==> config.mk <==
export PLATFORM = asap7
export DESIGN_NAME = seq_mul_add
export DESIGN_NICKNAME = d
export VERILOG_FILES = /design/src/rtl/seq_arith_pkg.sv /design/src/rtl/seq_mul_add.sv
export SDC_FILE = /design/constraint.sdc
export NUM_CORES = 1
export LEC_CHECK = 0
export BUFFER_PORTS_ARGS = -buffer_cell BUFx2_ASAP7_75t_R
export CAP_MARGIN = 30
export CORE_AREA = 1 1 10.3 10.5
export CORNER = BC
export DETAILED_ROUTE_END_ITERATION = 7
export DIE_AREA = 0 0 11.3 11.5
export GPL_TIMING_DRIVEN = 0
export HOLD_SLACK_MARGIN = 8.0
export PLACE_DENSITY = 0.53
export SLEW_MARGIN = 20
export SYNTH_ARGS = -nofsm -noshare
export SYNTH_HDL_FRONTEND = slang
export SYNTH_SLANG_ARGS = --single-unit
==> constraint.sdc <==
# times in ps, capacitances in fF
create_clock -name clk -period 455 [get_ports clk]
set_input_delay 45.5 -clock clk [delete_from_list [all_inputs] [get_ports clk]]
set_output_delay 45.5 -clock clk [all_outputs]
set_load 1 [all_outputs]
==> src/rtl/seq_arith_pkg.sv <==
// rtl/seq_arith_pkg.sv - shared state encodings and sizing for the sequential arithmetic blocks
package seq_arith_pkg;

  typedef enum logic {
    IDLE = 1'b0,
    RUN  = 1'b1
  } seq_state_t;

  localparam int DEFAULT_WIDTH = 4;

  // Iteration counter width; never narrower than one bit.
  function automatic int seq_cnt_width(input int w);
    return ($clog2(w) < 1) ? 1 : $clog2(w);
  endfunction

  localparam int DEFAULT_CNT_WIDTH = seq_cnt_width(DEFAULT_WIDTH);

endpackage

==> src/rtl/seq_mul_add.sv <==
// rtl/seq_mul_add.sv - radix-2 shift-and-add multiply-accumulate, P = A*B + C, one bit per clock
module seq_mul_add
  import seq_arith_pkg::*;
#(
  parameter int WIDTH = DEFAULT_WIDTH
) (
  input  logic               clk,
  input  logic               reset,
  input  logic               start,
  input  logic [WIDTH-1:0]   A,
  input  logic [WIDTH-1:0]   B,
  input  logic [WIDTH-1:0]   C,
  output logic               busy,
  output logic               done,
  output logic [2*WIDTH-1:0] P
);

  localparam int CW = seq_cnt_width(WIDTH);
  localparam logic [CW-1:0] LAST = CW'(WIDTH - 1);

  seq_state_t         state_q;
  seq_state_t         state_d;
  logic [2*WIDTH-1:0] mcand;
  logic [WIDTH-1:0]   mplier;
  logic [2*WIDTH-1:0] acc;
  logic [2*WIDTH-1:0] acc_next;
  logic [CW-1:0]      cnt;
  logic               last;

  assign last     = (cnt == LAST);
  assign acc_next = acc + (mplier[0] ? mcand : '0);
  assign busy     = (state_q == RUN);

  always_comb begin
    state_d = state_q;
    case (state_q)
      IDLE:    if (start) state_d = RUN;
      RUN:     if (last)  state_d = IDLE;
      default: state_d = IDLE;
    endcase
  end

  always_ff @(posedge clk or posedge reset) begin
    if (reset) begin
      state_q <= IDLE;
      mcand   <= '0;
      mplier  <= '0;
      acc     <= '0;
      cnt     <= '0;
      done    <= 1'b0;
      P       <= '0;
    end else begin
      state_q <= state_d;
      done    <= 1'b0;
      case (state_q)
        IDLE: begin
          if (start) begin
            mcand  <= {{WIDTH{1'b0}}, A};
            mplier <= B;
            acc    <= {{WIDTH{1'b0}}, C};
            cnt    <= '0;
          end
        end
        RUN: begin
          acc    <= acc_next;
          mcand  <= {mcand[2*WIDTH-2:0], 1'b0};
          mplier <= {1'b0, mplier[WIDTH-1:1]};
          cnt    <= cnt + 1'b1;
          // The final add is folded straight into P so the result lands on the WIDTH-th edge.
          if (last) begin
            P    <= acc_next;
            done <= 1'b1;
          end
        end
        default: ;
      endcase
    end
  end

endmodule

Yosys cells after proc, flatten, opt, wreduce, memory -nomap -nowiden
Cells that the tools add are included.

storage, ports and cells
  output and inout bits = 10
  bits in registers = 32
  bits of input ports = 15

operators by class
  multiplexer cells = 14
  add/subtract/negate cells = 2
  reductions and logical operators = 1
  bitwise gates (word level) = 1
  equal/unequal tests = 2

operator list
  operator                                      count
  one-hot mux 8 bit (2 select lines)            2
  two-way mux 8 bit                             3
  adder 8 bit                                   1
  one-hot mux 4 bit (2 select lines)            1
  two-way mux 1 bit                             4
  two-way mux 4 bit                             1
  one-hot mux 2 bit (2 select lines)            1
  adder 2 x 1 -> 2 bit, second input constant   1
  == test 2 bit, second input constant          1
  two-way mux 2 bit                             1
  inequality test 2 bit, second input constant  1
  one-hot mux 1 bit (2 select lines)            1
  AND reduction 2 bit                           1
  NOT 1 bit                                     1

Longest topological paths before layout
Gate-level depths: netlist of run 1.

  word-level depth = 3
  gate-level depth with buffers = 11

Least setup slack after synthesis of run 1
No wires, ideal clock.

  path kind = register -> register
  start = register mplier[0]
  end = register acc[6]
  setup slack = 174.7 ps
  stages on the path, launching flop included = 12
  arrival time = 265.0 ps
  setup time = 15.3 ps
  buffers on the path = 2
  path through = DFFASRHQNx1 -> BUFx6f -> BUFx2 -> OR3x1 -> FAx1 -> INVx1 -> OR2x2 -> MAJx2 -> OA21x2 -> OA22x2 -> XOR2x2 -> OAI21x1

between the ends
  longest elaborated chain between the ends = 3

ends and longest elaborated chain
  item                                line               text
  start, declared                     seq_mul_add.sv:24  logic [WIDTH-1:0] mplier;
  start signal, assigned              seq_mul_add.sv:67  mplier <= {1'b0, mplier[WIDTH-1:1]};
  two-way mux 8 bit                   seq_mul_add.sv:31  assign acc_next = acc + (mplier[0] ? mcand : '0);
  adder 8 bit                         seq_mul_add.sv:31
  one-hot mux 8 bit (2 select lines)  seq_mul_add.sv:55  case (state_q)
  end signal, assigned                seq_mul_add.sv:60  acc <= {{WIDTH{1'b0}}, C};
  end signal, assigned                seq_mul_add.sv:65  acc <= acc_next;
  end, declared                       seq_mul_add.sv:25  logic [2*WIDTH-1:0] acc;

No other way between the ends.
A chain may end at the register's enable or synchronous reset.

Worst setup path in the final report of run 1
  start = register mplier[0]
  end = register P[6]

between the ends
  longest elaborated chain between the ends = 2

ends and longest elaborated chain
  item                  line               text
  two-way mux 8 bit     seq_mul_add.sv:31
  adder 8 bit           seq_mul_add.sv:31
  end signal, assigned  seq_mul_add.sv:71  P <= acc_next;
  end, declared         seq_mul_add.sv:15  output logic [2*WIDTH-1:0] P

No other way between the ends.

==> impl_metrics.py, run 1 <==
metrics = {
    "yosys": {
        "ys_types": 30,
        "seq_area_frac_synth_pct": 41.1,
        "synthCells": 205,
        "synth-simple-area-share_pct": 16.9,
        "ys_async_sr_fraction_pct": 100,
        "synth_ff_type": "DFFASRHQNx1",
        "ys_seq_elements": 32,
        "synth_comb_area_leader": "compound AO/OA/AOI/OAI gates",
        "yosysWarnings": 1,
        "synth_area_sq_um": 29.5,
        "ys_top_cells_by_area": "DFFASRHQNx1 41%, OA211x2 4.7%, XNOR2x2 4.3%",
        "syn_avg_cell_area_sq_um": 0.144,
        "synthAdderAreaFrac_pct": 2.47,
        "yosys.area.top_type": "DFFASRHQNx1",
        "synth-compound-area-share_pct": 22.0,
        "yosys.area.top_type_share_pct": 41.1,
        "synth_xor_area_share_pct": 8.40,
    },
    "global_routing": {
        "overflow": 0,
        "grt_pass1_vias": 1790,
        "grt_max_degree": 16,
        "grt_pass1_wl_um": 892,
        "grt_use_total_pct": 5.49,
    },
    "worst_setup_path": {
        "crit_fanout": 10,
        "timing_worst_setup_path_type": "reg2reg",
        "cp_slowest_cell": "DFFASRHQNx1",
        "worstSetupStartpointType": "register",
        "crit_path_cell_trace": "BUFx6f -> BUFx2 -> OR3x1 -> FAx1 -> INVx1 -> OR2x2 -> MAJx2 -> OA21x2 -> OA22x2 -> XOR2x2 -> AOI21x1",
        "crit_required_ps": 479,
        "cpPeakStageDelay_ps": 56,
        "worstPathArrival_ps": 326,
        "cp_top_family": "buffers and inverters",
        "crit_buf_inv": 3,
        "end_kind": "register",
    },
    "placement": {
        "io_buffer_count": 24,
        "placed_cell_area_sq_um": 34.9,
        "gp_congestion": 0.526,
        "dp_hpwl_um": 415,
    },
    "clock_network": {
        "clkSinkCount": 32,
        "root_buffer": "BUFx2",
        "cts_max_level": 2,
        "cts_resized": 0,
        "cts.clk_slew.worst_paths_ps": 22,
        "cts_setup_buffers": 0,
        "numCtsBuffers": 5,
        "cts_buffer_depth": 2,
        "clkLatencyLatePin_ps": 37,
        "cts_tree": "built",
        "cts_hold_buffers": 0,
    },
    "floorplan": {
        "die_x_um": 11.3,
        "die_area_sq_um": 130,
        "pin_count": 25,
        "row_count": 34,
        "core_sq_um": 84.8,
        "die_h_um": 11.5,
        "initial_core_util_pct": 34.8,
    },
    "layout": {
        "final_util_pct": 42.0,
        "drive_gt1_share_pct": 39.8,
        "postLayoutCellArea_sq_um": 35.6,
        "area_growth_pct": 20.7,
        "nets": 285,
        "fillers": 442,
        "diodes": 0,
    },
    "sta": {
        "setup-tns-final_ps": 0,
        "post-route-period-util_pct": 66.3,
        "slew_viol_final": 0,
        "fmax_mhz": 3310,
        "finalSetupViolCount": 0,
        "rsz0062_at_grt": "false",
        "relSlewSlack_pct": 84.3,
        "skew_ps": 2.72,
        "finalCriticalPeriod_ps": 302,
        "final-hold-violation-count": 0,
        "worstMarginPinSlew_ps": 50.3,
    },
    "run_status": {
        "status": "finished clean",
    },
    "power": {
        "power_leakage_nw": 18.5,
        "pwr_density_cell_nw_per_um2": 20700,
        "peakVddDrop_mv": 3.33,
    },
    "routing": {
        "dr.pass1.iters": 3,
        "wl_um": 560,
        "drt-wirelength-per-cell_um": 1.66,
        "ant_nets": 0,
        "first_iter_violations": 59,
        "drc_errors": 0,
        "via_per_inst": 5.96,
        "vias": 2010,
    },
    "run": {
        "maxCapViolCount": 0,
    },
    "min_path": {
        "hold_class": "in2async",
    },
}
## worst paths after layout
check | from | to | slack, ps | depth (start not counted)
max reg2reg | mplier[0] | P[6] | 153 | 11
max in group asynchronous | reset | mcand[4] | 392 | 3
min reg2reg | mplier[1] | mplier[0] | 38 | 1
min | reset | cnt[0] | 15 | 2
min in group clk | B[3] | mplier[3] | 26 | 2
max | mplier[0] | P[6] | 153 | 11
## registers in the layout, summed over array words and instances (netlist names)
register  flops
P             8
acc           8
busy          1
cnt           2
done          1
mcand         8
mplier        4
## report_power, final
part	switching [mW]	total (mW)	internal [mW]
sequential	0.0458	0.225	0.179
combinational	0.195	0.443	0.248
clock	0.0354	0.0678	0.0324
total	0.276	0.736	0.459
## layout make-up
class / count / area [sq um] / share of cell area [%]
repair buffers: 26 / 2.10 / 5.90
plain buffers: 17 / 1.75 / 4.91
flip-flops and latches: 32 / 12.1 / 34.1
multi-input cells: 135 / 14.7 / 41.3
well taps: 68 / 1.98 / 5.57
clock buffers: 7 / 0.671 / 1.88
tie cells: 32 / 1.40 / 3.93
inverters: 20 / 0.875 / 2.46
## cells in the final DEF (no fill, tap or decap), types with 2 or more instances in the layout
master | synthesis | layout
AND2x2 | 6 | 6
DFFASRHQNx1 | 32 | 32
AND3x1 | 4 | 4
TIEHIx1 | 1 | 32
OR3x1 | 11 | 11
OA22x2 | 4 | 4
BUFx2 | 10 | 40
AOI21x1 | 10 | 10
AO21x1 | 14 | 14
BUFx4f | 2 | 2
AO221x1 | 2 | 2
BUFx6f | 3 | 4
OR2x2 | 10 | 10
NOR2x1 | 7 | 7
XNOR2x2 | 8 | 8
MAJx2 | 4 | 4
XOR2x2 | 2 | 2
OA21x2 | 8 | 8
AO21x2 | 2 | 2
INVx1 | 20 | 20
OR4x1 | 2 | 2
NAND2x1 | 14 | 14
OA211x2 | 12 | 12
XNOR2x1 | 5 | 5
OAI21x1 | 7 | 7
## cell families (layout without fill, tap and decap cells)
family	after synthesis	in the layout
fa+ha+maj	5	5
compound gates	59	59
xor+xnor	15	15
flops	32	32
other cells	1	32
simple gates	56	56
buf+inv	37	70
## stage by stage
step	setup slack (ps)	total power, mW	instances	hold slack [ps]
after global placement	158	0.672	328	37.1
after global routing	144	0.765	337	12.6
after CTS	154	0.741	337	13.8
final	153	0.736	337	14.7
after detailed placement	157	0.674	330	37.7
after floorplan	175	0.614	236	36.6
## worst reg2reg max path, delay by kind of cell, from the launching register on
| kind | cells | stage delay, ps |
|---|---|---|
| xor gates and xnor gates | 1 | 22 |
| DFF | 1 | 56 |
| buffers and inverters | 3 | 67 |
| adders and majority gates | 2 | 45 |
| and+or+nand+nor | 2 | 54 |
| AOI/OAI and AO/OA | 3 | 46 |
## per-layer routing
metal  up-vias  global-route usage [%]  wire (um)
M1         765                       -          -
M2        1147                    12.8        233
M4          17                    2.02         34
M6           0                       0          0
M7           -                       0          0
M5           0                    1.33         13
M3          81                    10.7        278
## cells in the mapped netlist, types with 7 or more instances
cell type	count
AOI21x1	10
OR2x2	10
OAI21x1	7
OA211x2	12
NOR2x1	7
DFFASRHQNx1	32
NAND2x1	14
BUFx2	10
OA21x2	8
OR3x1	11
XNOR2x2	8
AO21x1	14
INVx1	20
Power figures use the tool's default switching activity.
==> inputs of run 2 (changes only) <==
- ABC_AREA: not set -> 1
- CORE_AREA: 1 1 10.3 10.5 -> 1 1 10.2 10.4
- DIE_AREA: 0 0 11.3 11.5 -> 0 0 11.2 11.4
- PLACE_DENSITY: 0.53 -> 0.54
- clock period: 455 -> 254 ps (I/O delays scaled with it)
==> impl_metrics.py, run 2 <==
metrics = {
    "worst_setup_path": {
        "cpMostUsedCell": "OAI21x1",
        "end_kind": "register",
        "cpPeakStageDelay_ps": 60,
        "critPathCapture": "acc[6]",
        "cp_slowest_cell": "DFFASRHQNx1",
        "cp-startpoint": "mplier[0]",
        "worstReg2RegStart": "mplier[0]",
        "timing_worst_setup_path_type": "reg2reg",
        "crit_fanout": 10,
        "rr_endpoint": "acc[6]",
        "worstSetupStartpointType": "register",
        "crit_required_ps": 278,
        "worstPathArrival_ps": 237,
        "crit_path_cell_trace": "BUFx12f -> NOR2x2 -> INVx1 -> FAx1 -> NAND3x1 -> NOR2x1 -> OAI21x1 -> XOR2x1 -> OAI21x1",
        "r2r_cells": 9,
        "ff2ff_setup_slack_ps": 41,
    },
    "routing": {
        "first_iter_violations": 25,
        "via_per_inst": 5.35,
        "drt-wirelength-per-cell_um": 1.43,
        "wl_um": 506,
        "vias": 1900,
        "drc_errors": 0,
        "dr.pass1.iters": 3,
        "ant_nets": 0,
    },
    "layout": {
        "mostFrequentLayoutCell": "BUFx2",
        "final_cell_mix": "53 x BUFx2, 41 x INVx1, 32 x DFFASRHQNx1, 32 x TIEHIx1, 19 x NOR2x1",
        "nets": 302,
        "area_growth_pct": 26.8,
        "fillers": 466,
        "drive_gt1_share_pct": 28.9,
        "top_regs": "P: 8 flops, acc: 8 flops, mcand: 8 flops",
        "diodes": 0,
    },
    "global_routing": {
        "grt_pass1_vias": 1828,
        "grt_max_degree": 33,
        "grt_pass1_wl_um": 848,
        "overflow": 0,
        "grt_use_total_pct": 5.17,
    },
    "yosys": {
        "yosysWarnings": 1,
        "ys_top_cells_by_area": "DFFASRHQNx1 43%, OAI21x1 6.6%, INVx1 6.3%",
        "synth_area_sq_um": 28.4,
        "seq_area_frac_synth_pct": 42.8,
        "synth_ff_type": "DFFASRHQNx1",
        "yosys-top-cells-count": "41 x INVx1, 32 x DFFASRHQNx1, 19 x NOR2x1",
        "yosys.area.top_type": "DFFASRHQNx1",
        "yosys.area.top_type_share_pct": 42.8,
        "ys_async_sr_fraction_pct": 100,
        "syn_avg_cell_area_sq_um": 0.140,
        "ys_seq_elements": 32,
        "synthCells": 203,
        "synth.most_common_cell": "INVx1",
        "ys_types": 28,
    },
    "power": {
        "internal_power_uw": 570,
        "combPwrFrac_pct": 53.0,
        "p_sw_uw": 420,
        "seqPwrFrac_pct": 34.8,
        "peakVddDrop_mv": 4.50,
        "power_leakage_nw": 16.6,
        "swShare_pct": 42.4,
        "pwr_density_cell_nw_per_um2": 27500,
        "power.share.clock_pct": 12.1,
    },
    "clock_network": {
        "cts_max_level": 2,
        "numCtsBuffers": 5,
        "cts_tree": "built",
        "root_buffer": "BUFx2",
        "clkSinkCount": 32,
        "cts_setup_buffers": 0,
        "clkLatencyLatePin_ps": 38,
        "cts_buffer_depth": 2,
        "cts_resized": 0,
        "cts.clk_slew.worst_paths_ps": 24,
    },
    "floorplan": {
        "core_sq_um": 83.8,
        "initial_core_util_pct": 33.9,
        "pin_count": 25,
        "row_count": 34,
        "die_area_sq_um": 128,
        "die_x_um": 11.2,
        "die_h_um": 11.4,
    },
    "sta": {
        "finalSetupViolCount": 0,
        "finalCriticalPeriod_ps": 213,
        "slew_viol_final": 0,
        "final-hold-violation-count": 0,
        "relSlewSlack_pct": 86.1,
        "fin_ws_ps": 41.3,
        "skew_ps": 3.15,
        "setup-tns-final_ps": 0,
        "rsz0062_at_grt": "false",
        "post-route-period-util_pct": 83.8,
        "fmax_mhz": 4700,
        "worstMarginPinSlew_ps": 44.4,
    },
    "placement": {
        "preCtsSetupSlack_ps": 42.0,
        "gp_congestion": 0.538,
        "io_buffer_count": 24,
        "dp_hpwl_um": 378,
    },
    "run_status": {
        "status": "finished clean",
    },
    "run": {
        "maxCapViolCount": 0,
    },
    "min_path": {
        "hold_class": "in2reg",
        "min_from": "C[0]",
    },
}
run 2: cell types whose count changed in the layout (fill, tap and decap cells not counted), moves of 5 or more:
| cell | previous run | this run |
|---|---|---|
| INVx1 | 20 | 41 |
| OA211x2 | 12 | 0 |
| OAI21x1 | 7 | 16 |
| XNOR2x2 | 8 | 0 |
| BUFx2 | 40 | 53 |
| OA21x2 | 8 | 1 |
| NOR2x1 | 7 | 19 |
| XNOR2x1 | 5 | 0 |
| OR2x2 | 10 | 0 |
| OR3x1 | 11 | 0 |
| AO22x1 | 0 | 12 |
| XOR2x2 | 2 | 8 |
run 2: per-stage QoR:
step	std cells	total power, mW	hold WS, ps	area (sq um)	util, %
after floorplan	234	0.792	26.8	29.7	-
after detailed placement	326	0.874	39.1	33.5	39.9
after global routing	355	1.04	8.34	36.0	43.0
final	355	0.990	10.4	36.0	43.0
after global placement	326	0.872	38.9	33.5	39.9
after CTS	343	0.995	8.20	34.8	41.6
run 2: how the worst min path moves through the flow:
stage / slack, ps / cells after the start / end
floorplan: 27 / 2 / acc[3]
global placement: 39 / 1 / mcand[7]
detailed placement: 39 / 1 / acc[4]
CTS: 8 / 3 / mplier[1]
global route: 8 / 3 / acc[0]
finish: 10 / 3 / acc[0]
run 2: routing by layer:
layer	track usage (%)	vias to the layer above	wire length, um
M5	0.955	0	6
M2	11.9	1063	218
M3	10.1	53	243
M4	2.29	12	37
M7	0	-	0
M1	-	772	-
M6	0	0	0
run 2: power groups by stage:
stage | sequential, mW | clock, mW | combinational [mW]
after floorplan | 0.346 | 0 | 0.446
after CTS | 0.346 | 0.123 | 0.526
after detailed placement | 0.352 | 0 | 0.522
after global placement | 0.351 | 0 | 0.520
after global routing | 0.350 | 0.128 | 0.558
final | 0.344 | 0.120 | 0.525
run 2: logic make-up (layout without fill, tap and decap cells):
kind of cell	count (synthesis)	after routing	synth area share, %
compound gates	60	60	24.2
buf+inv	51	104	9.97
simple gates	49	49	17.1
flops	32	32	42.8
xor+xnor	9	9	5.14
fa+ha+maj	1	1	0.719
other cells	1	32	0.154
run 2: layout make-up:
class	instances	area (sq um)	share of cell area (%)
multi-input combinational	119	13.4	37.2
sequential	32	12.1	33.7
timing repair buffer	45	3.57	9.93
inverter	44	1.98	5.51
tap	68	1.98	5.51
tie	32	1.40	3.89
buffer	7	0.846	2.35
clock buffer	7	0.612	1.70
clock inverter	1	0.0875	0.243
run 2: repair_timing:
item | 4_1_cts | 5_1_grt
hold endpoints to repair | 9 | 23
setup endpoints to repair | 0 | 0
hold buffers | 9 | 10
run 2: worst max-delay path, delay by kind of cell (launching register included):
kind / cells / cell delay (ps)
xor+xnor: 1 / 21
buf+inv: 2 / 34
fa+ha+maj: 1 / 24
flops: 1 / 60
compound gates: 2 / 20
simple gates: 3 / 39
